--- config.mk ---
export PLATFORM = ihp-sg13g2
export DESIGN_NAME = vga_pattern_gen
export DESIGN_NICKNAME = d
export VERILOG_FILES = /design/src/rtl/vga_pattern_gen.sv
export SDC_FILE = /design/constraint.sdc
export NUM_CORES = 1
export LEC_CHECK = 0
export BUFFER_PORTS_ARGS = -buffer_cell sg13g2_buf_4
export CORE_AREA = 24 24 151 154
export CTS_BUF_LIST = sg13g2_buf_4
export CTS_CLUSTER_SIZE = 8
export DETAILED_ROUTE_END_ITERATION = 8
export DIE_AREA = 0 0 175 178
export HOLD_SLACK_MARGIN = 0.15
export PLACE_DENSITY = 0.42
export SLEW_MARGIN = 20
export SYNTH_ARGS = -nofsm -noshare
export SYNTH_HDL_FRONTEND = slang
export SYNTH_SLANG_ARGS = --single-unit
export TNS_END_PERCENT = 50
--- constraint.sdc ---
create_clock -name clk -period 3.2 [get_ports clk]
set_clock_uncertainty 0.2 [all_clocks]
set_input_delay 0.48 -clock clk [delete_from_list [all_inputs] [get_ports clk]]
set_output_delay 0.48 -clock clk [all_outputs]
set_load 0.005 [all_outputs]
--- src/rtl/vga_pattern_gen.sv ---
// rtl/vga_pattern_gen.sv - VGA test-pattern generator, 2-stage pipeline; PATGEN_BOX_EN enables the moving-box pattern
module vga_pattern_gen #(
    parameter int BOX_SIZE        = 32,
    parameter int BOX_STEP        = 2,
    parameter bit SYNC_ACTIVE_LOW = 1'b1
) (
    input  logic        clk,
    input  logic        rst,
    input  logic [11:0] xpos,
    input  logic [11:0] ypos,
    input  logic        disp_active,
    input  logic        hsync_in,
    input  logic        vsync_in,
    input  logic [11:0] h_visible,
    input  logic [11:0] v_visible,
    input  logic [11:0] bar_width,
    input  logic [1:0]  pat_sel,
    input  logic [11:0] solid_rgb,
    output logic [11:0] rgb,
    output logic        hsync_o,
    output logic        vsync_o,
    output logic        de_o,
    output logic        frame_start
);

    localparam logic SYNC_ON  = SYNC_ACTIVE_LOW ? 1'b0 : 1'b1;
    localparam logic SYNC_OFF = SYNC_ACTIVE_LOW ? 1'b1 : 1'b0;

    logic [11:0] x1;
    logic [11:0] y1;
    logic [11:0] solid1;
    logic        de1;
    logic        hs1;
    logic        vs1;
    logic        vs_prev;
    logic        vs_on;
    logic [1:0]  pat_q;
    logic [11:0] bar_cnt;
    logic [2:0]  bar_idx;
    logic [11:0] pix;

    assign vs_on = (vsync_in == SYNC_ON);

    function automatic logic [11:0] bar_colour(input logic [2:0] idx);
        case (idx)
            3'd0:    bar_colour = 12'hFFF;
            3'd1:    bar_colour = 12'hFF0;
            3'd2:    bar_colour = 12'h0FF;
            3'd3:    bar_colour = 12'h0F0;
            3'd4:    bar_colour = 12'hF0F;
            3'd5:    bar_colour = 12'hF00;
            3'd6:    bar_colour = 12'h00F;
            default: bar_colour = 12'h000;
        endcase
    endfunction

    // Stage 1: capture coordinates, sync and the solid colour for the pixel being coloured
    always_ff @(posedge clk or negedge rst) begin
        if (!rst) begin
            x1     <= 12'd0;
            y1     <= 12'd0;
            solid1 <= 12'h000;
            de1    <= 1'b0;
            hs1    <= SYNC_OFF;
            vs1    <= SYNC_OFF;
        end else begin
            x1     <= xpos;
            y1     <= ypos;
            solid1 <= solid_rgb;
            de1    <= disp_active;
            hs1    <= hsync_in;
            vs1    <= vsync_in;
        end
    end

    // Leading-edge detect on vsync; vs_prev resets "asserted" so a pulse in progress at release is ignored
    always_ff @(posedge clk or negedge rst) begin
        if (!rst) begin
            vs_prev     <= 1'b1;
            frame_start <= 1'b0;
        end else begin
            vs_prev     <= vs_on;
            frame_start <= vs_on && !vs_prev;
        end
    end

    // Pattern select only changes at a frame boundary so a frame is never torn
    always_ff @(posedge clk or negedge rst) begin
        if (!rst) begin
            pat_q <= 2'd0;
        end else if (frame_start) begin
            pat_q <= pat_sel;
        end
    end

    // Colour-bar position tracks the stage-1 pixel; cleared on every blanking cycle
    always_ff @(posedge clk or negedge rst) begin
        if (!rst) begin
            bar_cnt <= 12'd0;
            bar_idx <= 3'd0;
        end else if (!de1) begin
            bar_cnt <= 12'd0;
            bar_idx <= 3'd0;
        end else if (bar_cnt == bar_width - 12'd1) begin
            bar_cnt <= 12'd0;
            if (bar_idx != 3'd7) begin
                bar_idx <= bar_idx + 3'd1;
            end
        end else begin
            bar_cnt <= bar_cnt + 12'd1;
        end
    end

`ifdef PATGEN_BOX_EN
    logic [11:0] box_x;
    logic [11:0] box_y;
    logic        dir_x;
    logic        dir_y;
    logic        in_box;

    // Returns {dir, pos} for the next frame; dir 0 moves toward larger coordinates
    function automatic logic [12:0] box_next(input logic [11:0] pos, input logic dir,
                                             input logic [11:0] vis);
        logic [12:0] far_edge;
        far_edge = {1'b0, pos} + 13'(BOX_SIZE + BOX_STEP);
        if (!dir) begin
            if (far_edge > {1'b0, vis}) box_next = {1'b1, pos - 12'(BOX_STEP)};
            else                        box_next = {1'b0, pos + 12'(BOX_STEP)};
        end else begin
            if (pos < 12'(BOX_STEP))    box_next = {1'b0, pos + 12'(BOX_STEP)};
            else                        box_next = {1'b1, pos - 12'(BOX_STEP)};
        end
    endfunction

    // Box advances once per frame and bounces off the visible-area edges
    always_ff @(posedge clk or negedge rst) begin
        if (!rst) begin
            box_x <= 12'd0;
            box_y <= 12'd0;
            dir_x <= 1'b0;
            dir_y <= 1'b0;
        end else if (frame_start) begin
            {dir_x, box_x} <= box_next(box_x, dir_x, h_visible);
            {dir_y, box_y} <= box_next(box_y, dir_y, v_visible);
        end
    end

    assign in_box = ({1'b0, x1} >= {1'b0, box_x}) &&
                    ({1'b0, x1} <  {1'b0, box_x} + 13'(BOX_SIZE)) &&
                    ({1'b0, y1} >= {1'b0, box_y}) &&
                    ({1'b0, y1} <  {1'b0, box_y} + 13'(BOX_SIZE));
`else
    logic unused_box;
    assign unused_box = ^{h_visible, v_visible, x1[11:6], x1[4:0], y1[11:6], y1[4:0]};
`endif

    // Pattern colour for the stage-1 pixel
    always_comb begin
        pix = 12'h000;
        case (pat_q)
            2'd0:    pix = solid1;
            2'd1:    pix = bar_colour(bar_idx);
            2'd2:    pix = (x1[5] ^ y1[5]) ? 12'hFFF : 12'h000;
`ifdef PATGEN_BOX_EN
            default: pix = in_box ? 12'hF00 : 12'h00F;
`else
            default: pix = 12'h888;
`endif
        endcase
    end

    // Stage 2: registered pixel with blanking applied, plus delay-matched sync and DE
    always_ff @(posedge clk or negedge rst) begin
        if (!rst) begin
            rgb     <= 12'h000;
            de_o    <= 1'b0;
            hsync_o <= SYNC_OFF;
            vsync_o <= SYNC_OFF;
        end else begin
            rgb     <= de1 ? pix : 12'h000;
            de_o    <= de1;
            hsync_o <= hs1;
            vsync_o <= vs1;
        end
    end

endmodule

==> impl_metrics.ini, run 1 <==
[die]
die_x_um = 175
dieHeight_um = 178
fp-row-count = 33
effective_utilization_at_floorplan = 0.2502
die_area_um2 = 31150
tapcell.inserted = 0
floorplan.core_area_um2 = 15810
io_pins = 95

[setup_path]
cp_slowest_stage_delay_ps = 380
worst-endpoint-required_ps = 3120
arrival_ps = 2130
worst_setup_path_start_kind = input pin
worst_path_dominant_cell_family = simple AND/OR/NAND/NOR gates
rr_startpoint = bar_cnt[2]
cp_cell_sequence = buf_4 -> nor4_2 -> and3_1 -> xnor2_1 -> nand4_1 -> a221oi_1 -> nand3_1 -> a21oi_1 -> dlygate4sd3_1
endpoint_kind = flip-flop
worst-path-buf-inv = 2
critical_path_peak_fanout = 5
setup.worst_path.class = input pin to flip-flop
crit_path_from = bar_width[0]
critPathSlowestCell = sg13g2_dlygate4sd3_1

[final_layout]
fin_area_um2 = 5440
final_nets = 379
antennaDiodeCount = 0
final_layout_size_suffix_gt1_frac = 0.2046
fin_cells = 303
area_delta_synth_final_pct = 37.52

[timing]
timing.slew.headroom = 0.8518
hold_viol = 0
setup_repair_after_global_routing_missed_its_margin = false
finalSetupViolations = 0
layout_worst_path_cycle_share = 0.6914
totalNegativeSetupSlack_ps = 0
fin_hold_ws_ps = 147.5
count_of_final_max_slew_check_failures = 0
achievable-frequency_ghz = 0.4520
fanout_violations = 0
worstMarginPinSlew_ps = 371.5
period_needed_ps = 2212

[power_and_ir_drop]
sw_frac_of_total = 0.1591
p_sw_w = 0.0002060
pwr-share-comb = 0.106
leakagePower_nw = 679.7
power_density_nw_per_um2 = 238.0
pwr-share-seq = 0.702
totalPowerFinal_w = 0.001295
power.internal_w = 0.001088
max-vdd-ir-drop_uv = 2113
clock_share_of_power = 0.192

[status]
result_of_the_run = completed

[placed_design]
dpl-instance-area_um2 = 4694
gp_congestion = 0.4949
place.port_buffers = 48
place_hpwl_um = 5451
dp.cells = 253

[clock_tree]
cts_post_setup_buffers_inserted = 0
cts_root_buf = sg13g2_buf_4
ctsLongestPathBuffers = 2
cts.reportedPaths.clkPinSlew_ps = 50
tritoncts.num_buffers = 9
tritoncts = built
cts_resized = 0
postCtsHoldBufs = 36
cts_max_level = 3
clk-insertion-delay-late_ps = 230
cts.sink_count = 51

[detailed_routing]
route.detailed.drc = 0
dr.first_iter.drc_count = 40
via_per_inst = 5.267
antenna_left = 0
drt_wl_total_um = 7303
detailedRoute.firstPassIterationCount = 3
route.vias.total = 1596
post_drt_wl_per_cell_um = 24.10

[global_route]
grt_antenna_before_repair = 0
grt_start_max_net_pins = 9
grt_first_pass_wirelength_um = 11880
grt_pass1_vias = 1864
grt_util_all_layers = 0.03414
grt.overflow.total = 0

[yosys]
mappedNetlistNets = 276
ys_seq_area_frac = 0.6317
synth_seq_cells = 51
mappedNetlistArea_um2 = 3955
syn-mean-instance-area_um2 = 20.08
yosysUniqueCellTypes = 30
synthesis.yosys.warnings = 1
postSynthCellCount = 197

[min_path]
min_path_type = flip-flop to flip-flop
hold_path.startpoint = bar_cnt[11]

[flow_run]
max_cap_violations = 0
## power groups by stage
stage               sequential, W  combinational [W]  clock (W)
floorplan                0.000918          0.0000411          0
global placement         0.000921           0.000115          0
detailed placement       0.000921           0.000116          0
CTS                      0.000909           0.000141   0.000263
global route             0.000911           0.000154   0.000284
finish                   0.000909           0.000137   0.000249
## state kept, by name, indices dropped and copies added (netlist names)
name,flops
x1,1
bar_cnt,12
bar_idx,3
hs1,1
vs_prev,1
pat_q,2
vsync_o,1
frame_start,1
de1,1
y1,1
rgb,12
de_o,1
solid1,12
vs1,1
hsync_o,1
## cell families (layout without fill, tap and decap cells)
| logic type | count (synthesis) | in the layout | share of synthesized area |
|---|---|---|---|
| XOR/XNOR | 22 | 22 | 0.08074 |
| AO/OA/AOI/OAI | 31 | 31 | 0.07567 |
| flip-flops | 51 | 51 | 0.6317 |
| multiplexers | 4 | 4 | 0.01881 |
| buffers and inverters | 16 | 122 | 0.02752 |
| AND/OR/NAND/NOR | 73 | 73 | 0.1656 |
## per-layer routing
metal | wire [µm] | vias up | part of all wire | global-route usage
Metal1 | - | 913 | - | -
Metal2 | 3829 | 681 | 0.52 | 0.07766
Metal3 | 3472 | 2 | 0.48 | 0.06067
Metal4 | 0 | 0 | 0 | 0
Metal5 | 0 | - | 0 | 0
## cells in the final DEF (no fill, tap or decap), drive strengths merged, types with 2 or more instances in the layout
| cell type | Yosys | routed |
|---|---|---|
| a21oi | 23 | 23 |
| a221oi | 2 | 2 |
| a22oi | 2 | 2 |
| and2 | 2 | 2 |
| and3 | 2 | 2 |
| buf | 3 | 68 |
| dfrbpq | 51 | 51 |
| dlygate4sd3 | 0 | 36 |
| inv | 13 | 18 |
| mux2 | 4 | 4 |
| nand2 | 17 | 17 |
| nand2b | 2 | 2 |
| nand3 | 5 | 5 |
| nand4 | 4 | 4 |
| nor2 | 18 | 18 |
| nor2b | 9 | 9 |
| nor3 | 7 | 7 |
| nor4 | 3 | 3 |
| o21ai | 3 | 3 |
| xnor2 | 13 | 13 |
| xor2 | 9 | 9 |
## final cells by class
| cell class | instances | area [µm²] |
|---|---|---|
| flip-flops and latches | 51 | 2498 |
| repair buffers | 95 | 1364 |
| inverters | 13 | 70.76 |
| clock buffers | 9 | 130.6 |
| clock inverters | 5 | 27.22 |
| multi-input cells | 130 | 1348 |
| fillers | 1026 | 10370 |
## synth_stat cells (all sizes together)
library cell	n	area (µm²)
dfrbpq	51	2498
a21oi	23	208.7
nor2	18	134.3
nand2	17	123.4
inv	13	70.76
xnor2	13	188.7
nor2b	9	81.65
xor2	9	130.6
nor3	7	63.50
nand3	5	45.36
mux2	4	74.39
nand4	4	43.55
buf	3	38.10
nor4	3	43.55
o21ai	3	27.22
a221oi	2	29.03
a22oi	2	21.70
and2	2	18.14
and3	2	25.40
nand2b	2	23.59
a21o	1	12.70
and4	1	14.52
nand3b	1	12.70
or2	1	9.072
or4	1	16.33
## through the flow
step	setup WS, ps	util
3_5_place_dp	877.3	0.2969
6_report	987.7	0.3441
3_3_place_gp	873.9	0.2969
2_1_floorplan	1343	-
5_1_grt	841.8	0.3441
4_1_cts	983.8	0.3441
## worst reg2reg max path, stage by stage (launching register included)
cell and delay [ps]:
sg13g2_dfrbpq_1 250, sg13g2_nor2b_1 160, sg13g2_mux2_1 120, sg13g2_a21o_1 110
sg13g2_nand4_1 90, sg13g2_a221oi_1 270, sg13g2_nand3_1 150, sg13g2_a21oi_1 100
sg13g2_dlygate4sd3_1 380
## final timing paths
check / cells after the start / to / slack (ps)
worst max-delay path: 9 / bar_idx[2] / 990
worst min-delay path: 2 / bar_cnt[11] / 150
worst max register to register: 8 / bar_idx[2] / 1250
worst min register to register: 2 / bar_cnt[11] / 150
max in group asynchronous: 4 / pat_q[0] / 1860
min in group asynchronous: 1 / solid1[9] / 250
Power figures use the tool's default switching activity.
==> run 2: changes to the inputs <==
- ABC_AREA: unset -> 1
- CORE_AREA: 24 24 151 154 -> 24 24 154 157
- DIE_AREA: 0 0 175 178 -> 0 0 178 181
- clock period: 3.2 -> 2.3 ns (I/O delays scaled with it)
==> run 2 against run 1 <==
  * Utilization rose by 0.13 points
  * Critical endpoint is now bar_cnt[1]
  * Area after synthesis rose by 4.9%
  * Critical path depth rose by 4
  * Combinational power rose by 45%
  * Clock power rose by 36%
  * Register-to-register slack got worse by 740 ps
  * First-iteration DRC count fell by 28%
  * Global-route usage barely moved
  * Setup slack got worse by 560 ps
  * Largest cell class unchanged
  * Sequential share of layout area fell by 2.5 points
  * Die area rose by 3.4%
  * Power rose by 39%
==> impl_metrics.ini, run 2 <==
[detailed_routing]
route.vias.total = 1791
antenna_left = 0
route.detailed.drc = 0
dr.first_iter.drc_count = 29
post_drt_wl_per_cell_um = 20.90
via_per_inst = 5.003
detailedRoute.firstPassIterationCount = 4
drt_wl_total_um = 7483

[global_route]
grt_start_max_net_pins = 9
grt_antenna_before_repair = 0
grt_pass1_vias = 1993
use_metal2 = 0.08804
grt_util_all_layers = 0.03451
grt.metal4_usage = 0
grt_first_pass_wirelength_um = 12480
grt_util_metal3 = 0.05332
grt.overflow.total = 0
grt_most_used_layer = Metal2

[min_path]
min_path_type = flip-flop to flip-flop

[power_and_ir_drop]
max-vdd-ir-drop_uv = 9446
leakagePower_nw = 712.1
power_density_nw_per_um2 = 312.1

[clock_tree]
clk-insertion-delay-late_ps = 230
cts_max_level = 3
postCtsHoldBufs = 42
tritoncts.num_buffers = 9
cts_resized = 0
cts_post_setup_buffers_inserted = 0
cts_root_buf = sg13g2_buf_4
tritoncts = built
cts.reportedPaths.clkPinSlew_ps = 50
ctsLongestPathBuffers = 2
cts.sink_count = 51

[final_layout]
most-common-layout-cells = sg13g2_buf_4, sg13g2_nand2_1, sg13g2_dfrbpq_1
final_core_util = 0.3454
final_nets = 434
final_common_cell = sg13g2_buf_4
antennaDiodeCount = 0
layout_top_registers = bar_cnt x12, rgb x12, solid1 x12
fin_area_um2 = 5753
area_delta_synth_final_pct = 38.71
final_layout_size_suffix_gt1_frac = 0.2402

[die]
tapcell.inserted = 0
die_x_um = 178
floorplan.core_area_um2 = 16660
io_pins = 95
die_area_um2 = 32220
dieHeight_um = 181
effective_utilization_at_floorplan = 0.2490
fp-row-count = 34

[flow_run]
max_cap_violations = 0

[yosys]
yosysTopAreaCellShare = 0.6024
synth.largest_area_cell = sg13g2_dfrbpq_1
synthesis.yosys.warnings = 1
syn-mean-instance-area_um2 = 16.93
mappedNetlistNets = 324
mappedNetlistArea_um2 = 4148
postSynthCellCount = 245
synth_area_leaders = sg13g2_dfrbpq_1, sg13g2_nand2_1, sg13g2_nor2_1
yosysUniqueCellTypes = 19
synth-main-ff-cell = sg13g2_dfrbpq_1
ys_seq_area_frac = 0.6024
synth_seq_cells = 51
synth_top_cells_by_count = sg13g2_dfrbpq_1, sg13g2_nand2_1, sg13g2_inv_1

[timing]
worstMarginPinSlew_ps = 234.0
hold_viol = 0
totalNegativeSetupSlack_ps = 0
period_needed_ps = 1873
timing.slew.headroom = 0.9067
layout_worst_path_cycle_share = 0.8141
finalSetupViolations = 0
count_of_final_max_slew_check_failures = 0
achievable-frequency_ghz = 0.5340
fin_hold_ws_ps = 144.7
final_critical_path_setup_slack_ps = 427.5
setup_repair_after_global_routing_missed_its_margin = false
fanout_violations = 0

[placed_design]
dpl-instance-area_um2 = 4910
place.port_buffers = 48
gp_congestion = 0.4868
place_hpwl_um = 5828
setup_slack_at_placement_ps = 112.1

[setup_path]
critical_path_peak_fanout = 8
arrival_ps = 1780
worst_setup_path_start_kind = input pin
worst-endpoint-required_ps = 2200
setup.worst_path.class = input pin to flip-flop
endpoint_kind = flip-flop

[status]
result_of_the_run = completed
==> run 2: cell types whose count changed after synthesis, moves of 4 or more <==
cell / change
sg13g2_inv_2: +7
sg13g2_nor3_2: +8
sg13g2_nor2_1: +10
sg13g2_xor2_1: -7
sg13g2_nand2_1: +34
sg13g2_nor2b_1: -6
sg13g2_xnor2_1: -6
sg13g2_a21oi_1: -4
sg13g2_inv_1: +18
sg13g2_nand3_1: +6
sg13g2_nor2_2: +9
==> run 2: layer usage <==
| layer | wire (µm) | vias to the layer above | share of wire |
|---|---|---|---|
| Metal2 | 4351 | 755 | 0.58 |
| Metal1 | - | 1026 | - |
| Metal5 | 0 | - | 0 |
| Metal4 | 25 | 0 | 0.0033 |
| Metal3 | 3105 | 10 | 0.41 |
==> run 2: area by class of cell <==
| class | instances | area (µm²) |
|---|---|---|
| clock buffer | 9 | 130.6 |
| multi-input combinational | 153 | 1392 |
| timing repair buffer | 102 | 1486 |
| inverter | 38 | 219.5 |
| sequential | 51 | 2498 |
| fill | 1108 | 10900 |
| clock inverter | 5 | 27.22 |
==> run 2: power breakdown <==
group	internal, W	switching [W]
logic	0.000119	0.0000798
clock network	0.000151	0.000187
registers	0.00125	0.0000132
==> run 2: path summary, 6_finish.rpt <==
kind / cells past startpoint / start / slack [ps] / end
hold reg to reg: 2 / bar_cnt[7] / 140 / bar_cnt[7]
max in group asynchronous: 4 / rst / 890 / bar_cnt[5]
min in group asynchronous: 2 / rst / 490 / rgb[9]
setup / recovery: 13 / bar_width[2] / 430 / bar_cnt[1]
setup reg to reg: 19 / bar_cnt[0] / 510 / bar_cnt[11]
hold / removal: 2 / bar_cnt[7] / 140 / bar_cnt[7]
==> run 2: through the flow <==
step | power, W | cells
final | 0.001796 | 358
after global routing | 0.001870 | 358
after CTS | 0.001820 | 358
after detailed placement | 0.001437 | 302
after global placement | 0.001436 | 302
after floorplan | 0.001331 | 245
==> run 2: kinds of logic (layout without fill, tap and decap cells) <==
logic type,after synthesis,after routing,synth area share
DFF,51,51,0.6024
and+or+nand+nor,120,120,0.2493
muxes,1,1,0.004374
AOI/OAI and AO/OA,23,23,0.05031
buffers and inverters,41,154,0.06212
xor gates and xnor gates,9,9,0.03150
==> run 2: worst max-delay path, cell delays in order <==
cell	delay, ps
sg13g2_buf_4	60
sg13g2_inv_1	70
sg13g2_nand4_1	230
sg13g2_nor3_2	150
sg13g2_nand4_1	220
sg13g2_nor2_1	120
sg13g2_nor2_1	50
sg13g2_nor2_1	60
sg13g2_nor2_1	50
sg13g2_nand2_1	60
sg13g2_nand2_2	150
sg13g2_buf_8	140
sg13g2_nor3_1	70
==> run 3: changes to the inputs <==
- clock period: 2.3 -> 1.95 ns (I/O delays scaled with it)
==> run 3 against run 2 <==
  * Sequential cell count unchanged
  * Count of clock-buffer cells in the layout unchanged
  * Wire length increased by 1.8%
  * Sequential power increased by 18%
  * Via count increased by 3.1%
  * Non-clock buffer count increased by 15
  * Hold slack got worse by 5.8 ps
  * Combinational power increased by 20%
  * Global-route usage about the same
  * Utilization increased by 0.89 points
  * Final cell count increased by 4.2%
  * Critical path depth increased by 6
  * Highest routed layer unchanged
==> impl_metrics.ini, run 3 (synthesis gave the netlist of run 2 again) <==
[clock_tree]
tritoncts = built
cts_root_buf = sg13g2_buf_4
tritoncts.num_buffers = 9
cts.reportedPaths.clkPinSlew_ps = 50
clk-insertion-delay-late_ps = 230
cts.sink_count = 51
ctsLongestPathBuffers = 2
cts_max_level = 3

[detailed_routing]
detailedRoute.firstPassIterationCount = 4
routed.top_layer = Metal4
metal3_layer_wire_length_in_the_routed_design_um = 3131
drt_wl_total_um = 7620
drt-metal2-wl_um = 4465
via_per_inst = 4.949
post_drt_wl_per_cell_um = 20.43
dr.first_iter.drc_count = 29
route.detailed.drc = 0
metal4WireLength_um = 23
antenna_left = 0
route.vias.total = 1846

[die]
dieHeight_um = 181
effective_utilization_at_floorplan = 0.2490
tapcell.inserted = 0
die_area_um2 = 32220
io_pins = 95
fp-row-count = 34
die_x_um = 178
floorplan.core_area_um2 = 16660

[power_and_ir_drop]
leakagePower_nw = 705.2
max-vdd-ir-drop_uv = 3828
totalPowerFinal_w = 0.002124
power_density_nw_per_um2 = 359.8

[final_layout]
final_nets = 449
final_core_util = 0.3544
area_delta_synth_final_pct = 42.30
fin_cells = 373
layout_top_registers = bar_cnt x12, rgb x12, solid1 x12
antennaDiodeCount = 0
final_layout_size_suffix_gt1_frac = 0.2466
final_common_cell = sg13g2_buf_4
most-common-layout-cells = sg13g2_buf_4, sg13g2_nand2_1, sg13g2_dfrbpq_1

[timing]
final_critical_path_setup_slack_ps = 192.6
hold_viol = 0
achievable-frequency_ghz = 0.5690
timing.slew.headroom = 0.9075
period_needed_ps = 1757
count_of_final_max_slew_check_failures = 0
layout_worst_path_cycle_share = 0.9013
finalSetupViolations = 0
worstMarginPinSlew_ps = 231.9
fin_hold_ws_ps = 138.9
fanout_violations = 0

[setup_path]
setup.worst_path.class = flip-flop to flip-flop
critical_path_peak_fanout = 5
timing.rr.end = bar_cnt[11]
endpoint_kind = flip-flop
rr_startpoint = bar_cnt[0]
worst-endpoint-required_ps = 1860
worst_setup_path_start_kind = flip-flop
reg2regPathDepth = 19
arrival_ps = 1670
setup.reg_to_reg.worst_slack_ps = 190

[placed_design]
dp.cells = 309
place.port_buffers = 48
gp_congestion = 0.4881
setup_slack_at_placement_ps = 3.269
place_hpwl_um = 5776

[global_route]
grt.overflow.total = 0
grt_start_max_net_pins = 9
grt_pass1_vias = 1992
grt_first_pass_wirelength_um = 12470
grt_antenna_before_repair = 0
grt_util_all_layers = 0.03448

[min_path]
min_path_type = flip-flop to flip-flop
hold_path.startpoint = bar_cnt[1]
worstHoldPathCells = 2
min_delay_worst_endpoint = bar_cnt[1]

[flow_run]
max_cap_violations = 0

[status]
result_of_the_run = completed
==> run 3: timing repair <==
item / CTS / global route
hold buffers: 44 / 0
setup buffers: 0 / 6
hold endpoints to repair: 47 / 0
setup endpoints to repair: 0 / 2
gates resized for setup: 0 / 2
==> run 3: stage by stage <==
step	cell area, µm²	TNS, ps
finish	5902	0
global route	5902	-4.633
CTS	5855	0
detailed placement	4979	0
global placement	4979	0
floorplan	4148	0
==> run 3: layer usage <==
layer,vias up,GRT usage
Metal1,1059,-
Metal5,-,0
Metal2,781,0.09078
Metal3,6,0.05103
Metal4,0,0
==> run 3: cell type report <==
cell class,instances,area [µm²]
fill,1094,10750
sequential,51,2502
timing repair buffer,117,1631
multi-input combinational,153,1392
inverter,38,219.5
clock buffer,9,130.6
clock inverter,5,27.22
==> run 3: how the worst max path moves through the flow <==
stage                     slack (ps)         start  cells after the start           to
after global placement            20  bar_width[2]                     15   bar_cnt[1]
after detailed placement           3  bar_width[2]                     15   bar_cnt[1]
after CTS                        100    bar_cnt[0]                     19  bar_cnt[11]
after floorplan                  280  bar_width[0]                     12   bar_cnt[3]
final                            190    bar_cnt[0]                     19  bar_cnt[11]
after global routing              -5    bar_cnt[0]                     19  bar_cnt[11]
==> run 3: critical path: stages (launching register included) <==
cell             delay (ps)
sg13g2_dfrbpq_2         210
sg13g2_nand2_2           70
sg13g2_nor2_2            90
sg13g2_inv_2             40
sg13g2_nor2_2            80
sg13g2_inv_2             40
sg13g2_nor2_2            80
sg13g2_inv_2             40
sg13g2_nor2_2            90
sg13g2_inv_2             40
sg13g2_nor2_2            80
sg13g2_inv_2             40
sg13g2_nor2_2            80
sg13g2_inv_2             40
sg13g2_nor2_2            80
sg13g2_inv_2             40
sg13g2_nor2_2            70
sg13g2_nand2_2           60
sg13g2_xor2_1           110
sg13g2_nor2_2            50
==> run 3: power by group <==
group | switching, W | internal (W)
clock network | 0.000220 | 0.000178
registers | 0.0000161 | 0.00147
logic | 0.0000955 | 0.000144
